[config.mk]
export PLATFORM = ihp-sg13g2
export DESIGN_NAME = bit_serializer
export DESIGN_NICKNAME = d
export VERILOG_FILES = /design/src/rtl/seq_det_pkg.sv /design/src/rtl/sync_fifo.sv /design/src/rtl/bit_serializer.sv
export SDC_FILE = /design/constraint.sdc
export NUM_CORES = 1
export LEC_CHECK = 0
export ABC_CLOCK_PERIOD_IN_PS = 1550
export BUFFER_PORTS_ARGS = -buffer_cell sg13g2_buf_2
export CORE_MARGIN = 18
export CORE_UTILIZATION = 50
export DETAILED_ROUTE_END_ITERATION = 7
export GPL_ROUTABILITY_DRIVEN = 0
export PLACE_DENSITY = 0.75
export SKIP_CTS_REPAIR_TIMING = 1
export SLEW_MARGIN = 25
export SYNTH_ARGS = -nofsm -noshare
export SYNTH_HDL_FRONTEND = slang
export SYNTH_SLANG_ARGS = --single-unit
[constraint.sdc]
create_clock -name clk -period 1.55 [get_ports clk]
set_clock_uncertainty 0.2 [all_clocks]
set_input_delay 0.0775 -clock clk [delete_from_list [all_inputs] [get_ports clk]]
set_output_delay 0.0775 -clock clk [all_outputs]
set_load 0.005 [all_outputs]
[src/rtl/seq_det_pkg.sv]
// rtl/seq_det_pkg.sv - shared types and default sizes for the serializer front end
package seq_det_pkg;

  localparam int DEF_WIDTH = 8;
  localparam int DEF_DEPTH = 4;

  typedef enum logic {
    SER_IDLE  = 1'b0,
    SER_SHIFT = 1'b1
  } ser_state_t;

endpackage

[src/rtl/sync_fifo.sv]
// rtl/sync_fifo.sv - single-clock word FIFO with registered occupancy count
module sync_fifo
  import seq_det_pkg::*;
#(
  parameter int WIDTH = DEF_WIDTH,
  parameter int DEPTH = DEF_DEPTH
) (
  input  logic                       clk,
  input  logic                       reset,
  input  logic                       clear,
  input  logic                       push,
  input  logic                       pop,
  input  logic [WIDTH-1:0]           wr_data,
  output logic [WIDTH-1:0]           rd_data,
  output logic                       full,
  output logic                       empty,
  output logic [$clog2(DEPTH+1)-1:0] count
);

  localparam int PTR_W = $clog2(DEPTH);
  localparam int CNT_W = $clog2(DEPTH+1);

  logic [WIDTH-1:0] mem [DEPTH];
  logic [PTR_W-1:0] wr_ptr;
  logic [PTR_W-1:0] rd_ptr;
  logic             do_push;
  logic             do_pop;

  assign full    = (count == CNT_W'(DEPTH));
  assign empty   = (count == '0);
  // Pushes into a full FIFO and pops from an empty one are silently dropped.
  assign do_push = push && !full && !clear;
  assign do_pop  = pop && !empty && !clear;
  assign rd_data = mem[rd_ptr];

  always_ff @(posedge clk) begin
    if (!reset && do_push) begin
      mem[wr_ptr] <= wr_data;
    end
  end

  always_ff @(posedge clk) begin
    if (reset || clear) begin
      wr_ptr <= '0;
      rd_ptr <= '0;
      count  <= '0;
    end else begin
      if (do_push) begin
        wr_ptr <= wr_ptr + PTR_W'(1);
      end
      if (do_pop) begin
        rd_ptr <= rd_ptr + PTR_W'(1);
      end
      if (do_push && !do_pop) begin
        count <= count + CNT_W'(1);
      end else if (!do_push && do_pop) begin
        count <= count - CNT_W'(1);
      end
    end
  end

endmodule

[src/rtl/bit_serializer.sv]
// rtl/bit_serializer.sv - buffered parallel-to-serial converter with gapless word reload
module bit_serializer
  import seq_det_pkg::*;
#(
  parameter int WIDTH     = DEF_WIDTH,
  parameter int DEPTH     = DEF_DEPTH,
  parameter bit MSB_FIRST = 1'b1
) (
  input  logic                       clk,
  input  logic                       reset,
  input  logic                       flush,
  input  logic [WIDTH-1:0]           in_data,
  input  logic                       in_valid,
  output logic                       in_ready,
  output logic                       ser_out,
  output logic                       ser_valid,
  output logic                       busy,
  output logic [$clog2(DEPTH+1)-1:0] fifo_count
);

  localparam int CNT_W = $clog2(WIDTH);

  ser_state_t       state;
  ser_state_t       next_state;
  logic [WIDTH-1:0] shreg;
  logic [WIDTH-1:0] shreg_shifted;
  logic [CNT_W-1:0] bit_cnt;
  logic [WIDTH-1:0] fifo_head;
  logic             fifo_full;
  logic             fifo_empty;
  logic             last_bit;
  logic             pop;

  sync_fifo #(
    .WIDTH(WIDTH),
    .DEPTH(DEPTH)
  ) u_fifo (
    .clk    (clk),
    .reset  (reset),
    .clear  (flush),
    .push   (in_valid),
    .pop    (pop),
    .wr_data(in_data),
    .rd_data(fifo_head),
    .full   (fifo_full),
    .empty  (fifo_empty),
    .count  (fifo_count)
  );

  assign last_bit      = (bit_cnt == CNT_W'(WIDTH-1));
  // Reload happens on the edge that retires the final bit, so words run back to back.
  assign pop           = !flush && !fifo_empty &&
                         ((state == SER_IDLE) || ((state == SER_SHIFT) && last_bit));
  assign shreg_shifted = MSB_FIRST ? {shreg[WIDTH-2:0], 1'b0} : {1'b0, shreg[WIDTH-1:1]};

  always_ff @(posedge clk) begin
    if (reset) begin
      state <= SER_IDLE;
    end else begin
      state <= next_state;
    end
  end

  always_comb begin
    next_state = state;
    if (flush) begin
      next_state = SER_IDLE;
    end else begin
      case (state)
        SER_IDLE:  if (!fifo_empty) next_state = SER_SHIFT;
        SER_SHIFT: if (last_bit && fifo_empty) next_state = SER_IDLE;
        default:   next_state = SER_IDLE;
      endcase
    end
  end

  always_ff @(posedge clk) begin
    if (reset || flush) begin
      shreg   <= '0;
      bit_cnt <= '0;
    end else if (pop) begin
      shreg   <= fifo_head;
      bit_cnt <= '0;
    end else if (state == SER_SHIFT) begin
      shreg   <= shreg_shifted;
      bit_cnt <= bit_cnt + CNT_W'(1);
    end
  end

  always_comb begin
    ser_valid = (state == SER_SHIFT);
    ser_out   = ser_valid && (MSB_FIRST ? shreg[WIDTH-1] : shreg[0]);
    busy      = !fifo_empty || ser_valid;
    in_ready  = !fifo_full;
  end

endmodule

# Word level (Yosys, flattened, before mapping)
# Memory sizes are Yosys's and may differ from the RTL's. A register that Yosys moved wholly into a read port is not among the register bits.
# Index checks and enable logic that the tools add are counted.
# op_classes
addsub	5
n_mul	0
div_mod_pow	0
magnitude_cmp	0
n_eq_ne	2
shifts	0
n_mux	11
bitwise_logic	1
reduce_logical	26
# ops
op	count
2-to-1 mux 8 bit	2
logical AND 1 bit	12
adder 3 x 1 -> 3 bit (second input constant)	2
equality test 3 bit (second input constant)	2
zero test 1 bit	6
2-to-1 mux 3 bit	2
adder 2 x 1 -> 2 bit (second input constant)	2
2-to-1 mux 1 bit	4
2-to-1 mux 2 bit	2
nonzero test 2 bit	2
OR reduction 2 bit	2
zero test 3 bit	1
logical OR 1 bit	3
subtractor 3 x 1 -> 3 bit (second input constant)	1
one-hot mux 1 bit (2 select lines)	1
NOT 1 bit	1
# word_totals
regBits	19
latchBits	0
ram_bits	32
rom_bits	0
inputBits	12
out_inout_bits	7
n_memories	1
# memory_table
memory	depth	width	rd	rd_clocked_by_memory_dff	write_ports	line_no	rtl
u_fifo.mem	4	8	1	1	1	sync_fifo.sv:23	logic [WIDTH-1:0] mem [DEPTH];

# Depth between registers and ports, before layout
# Gate-level depths: netlist (run 1).
# logic_depth
depth_word	9
depth_mapped	7
ltp_nobuf	5

# Hierarchy
# A second synthesis (run 1) with hierarchy kept.
# hier_totals
cells_unflattened	211
hier_area_um2	4768.2
# modules_own_cells
mod	instances	cells_per_inst	area_each_um2
sync_fifo	1	134	3494.5
bit_serializer	1	77	1273.6

# Least setup slack after synthesis (run 1)
# Ideal clock, no wire load.
# synth_path
path_type	reg2reg
start	register bit_cnt[0]
end	register shreg[5]
t_arrival_ns	0.931
required_time_ns	1.231
setup_slack_ns	0.300
path_stages_with_launch	8
path_buffers	2
synth_period_minus_slack_ns	1.250
cell_sequence	dfrbpq_1 nand3_1 a221oi_1 buf_4 buf_16 mux2_1 nor2_1 nor2_1
# synth_via
elab_chain_len	5
word_cells_on_any_way	6
# synth_lines
item	line_no	rtl
start: declaration	bit_serializer.sv:27	logic [CNT_W-1:0] bit_cnt;
start signal: assignment	bit_serializer.sv:86	bit_cnt <= bit_cnt + CNT_W'(1);
equality test 3 bit (*)	bit_serializer.sv:50	assign last_bit = (bit_cnt == CNT_W'(WIDTH-1));
logical AND 1 bit (*)	bit_serializer.sv:53	((state == SER_IDLE) || ((state == SER_SHIFT) && last_bit));
logical OR 1 bit (*)	bit_serializer.sv:53	
logical AND 1 bit (*)	bit_serializer.sv:52	assign pop = !flush && !fifo_empty &&
2-to-1 mux 8 bit or nonzero test 2 bit (tied branches)	n/a	
end signal: assignment	bit_serializer.sv:82	shreg <= fifo_head;
end signal: assignment	bit_serializer.sv:85	shreg <= shreg_shifted;
end: declaration	bit_serializer.sv:25	logic [WIDTH-1:0] shreg;
# Every way passes the cells marked *; elsewhere a longest branch is shown, timed or not.
# A chain may end at the register's enable or synchronous reset.

# Worst setup path in the final report (run 1)
# layout_path
start	register u_fifo.count[2]
end	register shreg[5]
# layout_via
elab_chain_len	5
word_cells_on_any_way	6
# layout_lines
item	line_no	rtl
start: declaration	sync_fifo.sv:17	output logic [$clog2(DEPTH+1)-1:0] count
start signal: assignment	sync_fifo.sv:55	count <= count + CNT_W'(1);
start signal: assignment	sync_fifo.sv:57	count <= count - CNT_W'(1);
zero test 3 bit (*)	sync_fifo.sv:30	assign empty = (count == '0);
zero test 1 bit (*)	bit_serializer.sv:52	
logical AND 1 bit (*) (2 in series)	bit_serializer.sv:52	
2-to-1 mux 8 bit or nonzero test 2 bit (tied branches)	n/a	
# Marked as above.

==> flow_summary.ini, run 1 <==
[run_status]
outcome = completed

[placed_design]
io_buffers = 18
post-dp-hpwl_mm = 4.63
dpl_worst_slack_ns = -0.00330

[flow_run]
drv_cap = 0

[finish]
antenna_cells = 0
final_cell_mix = 53 x dfrbpq_1, 53 x tiehi, 39 x mux2_1
area_growth_pct = 17.9
nets = 301
num-fill-cells = 454
post-route-util_pct = 60.0
layout-drive-gt1-share_pct = 14.5

[timing]
fin_crit_sh_pct = 92.7
finalCriticalPeriod_ns = 1.44
drv_fanout = 0
timing.final.hold_violations = 0
slew_headroom_pct = 88.3
fmax_mhz = 696
tightest_slew_ns = 0.292
report.final.slew_viol_count = 0
setup_violations = 0
fin_ws_ns = 0.113
grt_setup_unrepaired = no

[hold_path]
hp-class = in -> reg
min_delay_worst_endpoint = ser_valid$_SDFF_PP0_
hold_depth = 3
worstHoldStart = flush

[logic_synthesis]
synth_ff_type = dfrbpq_1
yosysTopAreaCellShare_pct = 56.8
synth_area_leaders = dfrbpq_1 57%, mux2_1 15%, mux4_1 6.7%, nor2_1 3.5%, buf_16 2.0%
yosysTopAreaCell = dfrbpq_1
ys_seq_area_share_pct = 56.8
synth_seq_cells = 53
synth_warnings = 1
syn_inst = 192
synth.avg_cell_area_um2 = 23.8
synth_cell_types = 30
syn_area_um2 = 4570

[floorplanning]
taps = 0
die_x_um = 132
die_h_um = 132
row_count = 25
initial_core_util_pct = 50.9
die-area_um2 = 17300
coreArea_um2 = 8980
pin_count = 19

[worst_setup_path]
r2r-end = shreg[5]$_SDFFE_PP0P_
r2r_cells = 8
reg2reg_slack_ns = 0.11
crit_chain = buf_1 -> inv_1 -> a221oi_1 -> buf_2 -> buf_4 -> mux2_1 -> nor2_1 -> nor2_1
worst_setup_path_start_kind = flop
crit_path_max_incr_delay_ns = 0.21
critPathMaxFanout = 8
cp.required_ns = 1.47
cp.arrival_ns = 1.36
r2r-start = u_fifo.count[2]$_SDFFE_PP0P_
worstSetupPathType = reg -> reg
end_kind = flop
cp_common_cell = nor2_1
crit_path_top_delay_cell = dfrbpq_1

[routing]
dr.pass1.iters = 4
top_layer_used = Metal4
dr_wl_metal3_mm = 2.93
routed-wl-metal4_um = 10
metal2Wirelength_mm = 3.48
viasPerCell = 5.24
post_drt_wl_per_cell_um = 22.1
drc = 0
drtAntennaViolNets = 0
drt-total-wl_mm = 6.42
vias = 1520
drtIter0Drc = 53

[clock_network]
clk_pin_slew_ns = 0.05
numCtsBuffers = 9
clockBufferDepth = 2
clkSinkCount = 53
cts_tree = done
clock_tree.root_cell = buf_4
htree_levels = 3
clk_latency_ns = 0.23

[global_routing]
grt_max_degree = 9
grt_pass1_vias = 1651
antenna_found_initial = 0
grt_pass1_wl_mm = 10.3
grt_use_total_pct = 5.42
grt-ovfl-total = 0

[power_and_ir_drop]
power_density_nw_per_um2 = 516
p_leak_nw = 254
vdd_drop_max_v = 0.00413
[cells by family after synthesis]
family,share of synthesized area [%]
buffers and inverters,4.48
multiplexers,22.1
XOR/XNOR,2.86
AND/OR/NAND/NOR,9.56
flip-flops,56.8
other,0.159
AO/OA/AOI/OAI,4.05
[report_power, final]
group          internal [W]  switching, W  total, W
clock network      0.000220      0.000286  0.000507
logic              0.000145     0.0000967  0.000241
registers           0.00200     0.0000383   0.00203
[routing by layer]
| metal | vias up | GRT usage, % |
|---|---|---|
| Metal5 | - | 0 |
| Metal4 | 0 | 0 |
| Metal3 | 4 | 9.04 |
| Metal2 | 647 | 13.1 |
| Metal1 | 869 | - |
[worst max-delay path by stage]
stage / startpoint / to / depth (start not counted)
floorplan: bit_cnt[0]$_SDFFE_PP0P_ / shreg[5]$_SDFFE_PP0P_ / 7
global placement: u_fifo.count[0]$_SDFFE_PP0P_ / u_fifo.mem[3][5]$_DFFE_PP_ / 4
detailed placement: u_fifo.count[1]$_SDFFE_PP0P_ / u_fifo.mem[3][7]$_DFFE_PP_ / 4
CTS: u_fifo.count[1]$_SDFFE_PP0P_ / u_fifo.mem[3][7]$_DFFE_PP_ / 4
global route: u_fifo.count[2]$_SDFFE_PP0P_ / shreg[2]$_SDFFE_PP0P_ / 8
finish: u_fifo.count[2]$_SDFFE_PP0P_ / shreg[5]$_SDFFE_PP0P_ / 8
[Yosys cell counts (all sizes together) (3+ instances only)]
library cell and n:
o21ai 9, dfrbpq 53, xor2 4, xnor2 5, mux4 8, a21oi 3
mux2 39, buf 10, and2 3, inv 4, nand3 5, nor2 25
nor3 5, nand2 7
[worst max-delay path: cells and delay by family (launching register included)]
family | cells | cell delay [ns]
buffers and inverters | 4 | 0.47
DFF | 1 | 0.21
muxes | 1 | 0.17
AOI/OAI and AO/OA | 1 | 0.15
and+or+nand+nor | 2 | 0.11
[through the flow]
step	setup TNS, ns	power, W	cell area [um^2]	std cells	hold WS, ns
after CTS	-0.0815	0.00278	5180	277	-0.157
after detailed placement	-0.00330	0.00228	5040	265	0.0946
after global placement	0	0.00228	5040	265	0.0950
final	0	0.00278	5390	290	0.00170
after global routing	0	0.00288	5390	290	0.0136
after floorplan	0	0.00223	4950	244	0.00669
[cell type report]
type / instances / area (um^2) / area share (%)
Sequential cell: 53 / 2600 / 48.1
Multi-Input combinational cell: 124 / 1770 / 32.7
Timing Repair Buffer: 44 / 477 / 8.85
Tie cell: 53 / 385 / 7.13
Clock buffer: 9 / 131 / 2.42
Inverter: 4 / 21.8 / 0.404
Clock inverter: 3 / 16.3 / 0.303
[sequential cells by signal (all words and copies together) (netlist names), named ones only]
register	flops
u_fifo.rd_ptr	2
u_fifo.mem	32
bit_cnt	3
u_fifo.count	3
ser_valid	1
shreg	8
u_fifo.wr_ptr	2
No activity file was read; power rests on OpenSTA's default activity.
==> run 2, diff against run 1 <==
--- a/config.mk
+++ b/config.mk
@@ -7,10 +7,11 @@
 export LEC_CHECK = 0
 export ABC_CLOCK_PERIOD_IN_PS = 1550
 export BUFFER_PORTS_ARGS = -buffer_cell sg13g2_buf_2
-export CORE_MARGIN = 18
+export CORE_MARGIN = 20
 export CORE_UTILIZATION = 50
 export DETAILED_ROUTE_END_ITERATION = 7
 export GPL_ROUTABILITY_DRIVEN = 0
+export HOLD_SLACK_MARGIN = 0.02
 export PLACE_DENSITY = 0.75
 export SKIP_CTS_REPAIR_TIMING = 1
 export SLEW_MARGIN = 25
==> flow_summary.ini, run 2 (synthesis gave the netlist of run 1 again) <==
[timing]
setup_violations = 0
drv_fanout = 0
fin_hold_ws_ns = 0.120
tightest_slew_ns = 0.271
grt_setup_unrepaired = no
timing.final.hold_violations = 0
finalCriticalPeriod_ns = 1.41
slew_headroom_pct = 89.2
fmax_mhz = 708
report.final.slew_viol_count = 0
fin_crit_sh_pct = 91.1

[floorplanning]
coreArea_um2 = 8620
pin_count = 19
initial_core_util_pct = 53.1
die-area_um2 = 18400
die_x_um = 136
taps = 0
row_count = 24
die_h_um = 136

[routing]
vias = 1552
drt-total-wl_mm = 6.60
dr.pass1.iters = 4
drtIter0Drc = 69
drc = 0
viasPerCell = 5.33
drtAntennaViolNets = 0
post_drt_wl_per_cell_um = 22.7

[placed_design]
io_buffers = 18
post-dp-hpwl_mm = 4.83
placed_area_um2 = 5040

[worst_setup_path]
r2r_cells = 8
end_kind = flop
crit_path_max_incr_delay_ns = 0.21
r2r-start = u_fifo.count[2]$_SDFFE_PP0P_
crit_path_top_delay_cell = dfrbpq_1
critPathTopFamily = buffers and inverters
cp_common_cell = buf_2
cp.required_ns = 1.44
reg2reg_slack_ns = 0.14
crit_path_start = u_fifo.count[2]$_SDFFE_PP0P_
cp.depth = 8
worst_setup_path_start_kind = flop
crit_chain = buf_1 -> inv_1 -> a221oi_1 -> buf_2 -> buf_2 -> nand2_2 -> xor2_1 -> nor2_1
worstSetupPathType = reg -> reg
r2r-end = u_fifo.rd_ptr[1]$_SDFFE_PP0P_
cp.arrival_ns = 1.31
path_buf_inv = 4
critPathMaxFanout = 7

[clock_network]
clockBufferDepth = 2
clk_pin_slew_ns = 0.05
htree_levels = 3
clk_latency_ns = 0.23
numCtsBuffers = 9
clkSinkCount = 53
cts_tree = done
clock_tree.root_cell = buf_4

[hold_path]
hp-class = reg -> reg
hold_depth = 1
min_delay_worst_endpoint = u_fifo.mem[1][2]$_DFFE_PP_
worstHoldStart = u_fifo.mem[1][2]$_DFFE_PP_

[finish]
area_growth_pct = 18.5
multiInputGateArea_um2 = 1770
top_register = u_fifo.mem
final_cell_mix = 53 x dfrbpq_1, 53 x tiehi, 39 x mux2_1
largestRegisters = u_fifo.mem x32, shreg x8
seq_area_um2 = 2600
largest_register_ffs = 32
antenna_cells = 0
num-fill-cells = 438
nets = 302
fin_area_um2 = 5420
layout-drive-gt1-share_pct = 14.4

[global_routing]
grt_max_degree = 9
grt_pass1_vias = 1621
grt_pass1_wl_mm = 10.2
grt-ovfl-total = 0
antenna_found_initial = 0
grt_use_total_pct = 5.13

[power_and_ir_drop]
vdd_drop_max_v = 0.00451
power_density_nw_per_um2 = 512
p_leak_nw = 227

[run_status]
outcome = completed

[flow_run]
drv_cap = 0
==> run 2: cell count changes in the layout (fill, tap and decap cells not counted) <==
cell | before | now
buf_8 | 0 | 1
and2_1 | 3 | 2
and2_2 | 0 | 1
dlygate4sd3_1 | 10 | 12
buf_4 | 13 | 11
==> run 2: cell type report <==
type                            instances  share of cell area (%)
Clock inverter                          3                   0.301
Multi-Input combinational cell        124                    32.6
Inverter                                4                   0.402
Clock buffer                            9                    2.41
Tie cell                               53                    7.10
Sequential cell                        53                    47.9
Timing Repair Buffer                   45                    9.30
==> run 2: per-stage QoR <==
stage / instances / utilization [%] / worst slack (ns) / TNS [ns] / power, W
after floorplan: 244 / - / 0.300 / 0 / 0.00223
after global placement: 264 / 58.4 / 0.0561 / 0 / 0.00228
after detailed placement: 264 / 58.4 / -0.00156 / -0.00332 / 0.00229
after CTS: 276 / 60.1 / -0.0281 / -0.160 / 0.00278
after global routing: 291 / 62.9 / 0.0338 / 0 / 0.00287
final: 291 / 62.9 / 0.138 / 0 / 0.00278
==> run 2: worst max path at each step <==
stage	slack [ns]	end
2_1_floorplan	0.30	shreg[5]$_SDFFE_PP0P_
5_1_grt	0.03	u_fifo.rd_ptr[1]$_SDFFE_PP0P_
4_1_cts	-0.03	u_fifo.mem[3][5]$_DFFE_PP_
3_3_place_gp	0.06	u_fifo.mem[3][4]$_DFFE_PP_
3_5_place_dp	-0.002	u_fifo.mem[3][5]$_DFFE_PP_
6_report	0.14	u_fifo.rd_ptr[1]$_SDFFE_PP0P_
==> run 2: routing by layer <==
| layer | share of wire, % | up-vias | wire [um] | global-route usage (%) |
|---|---|---|---|---|
| Metal2 | 53 | 666 | 3480 | 12.7 |
| Metal3 | 45 | 16 | 2990 | 8.35 |
| Metal4 | 2.0 | 0 | 129 | 0 |
| Metal5 | 0 | - | 0 | 0 |
| Metal1 | - | 870 | - | - |
==> run 2: where the power goes <==
group          internal [W]  switching [W]  total, W
logic              0.000148      0.0000957  0.000243
clock network      0.000220       0.000277  0.000497
registers           0.00200      0.0000396   0.00204
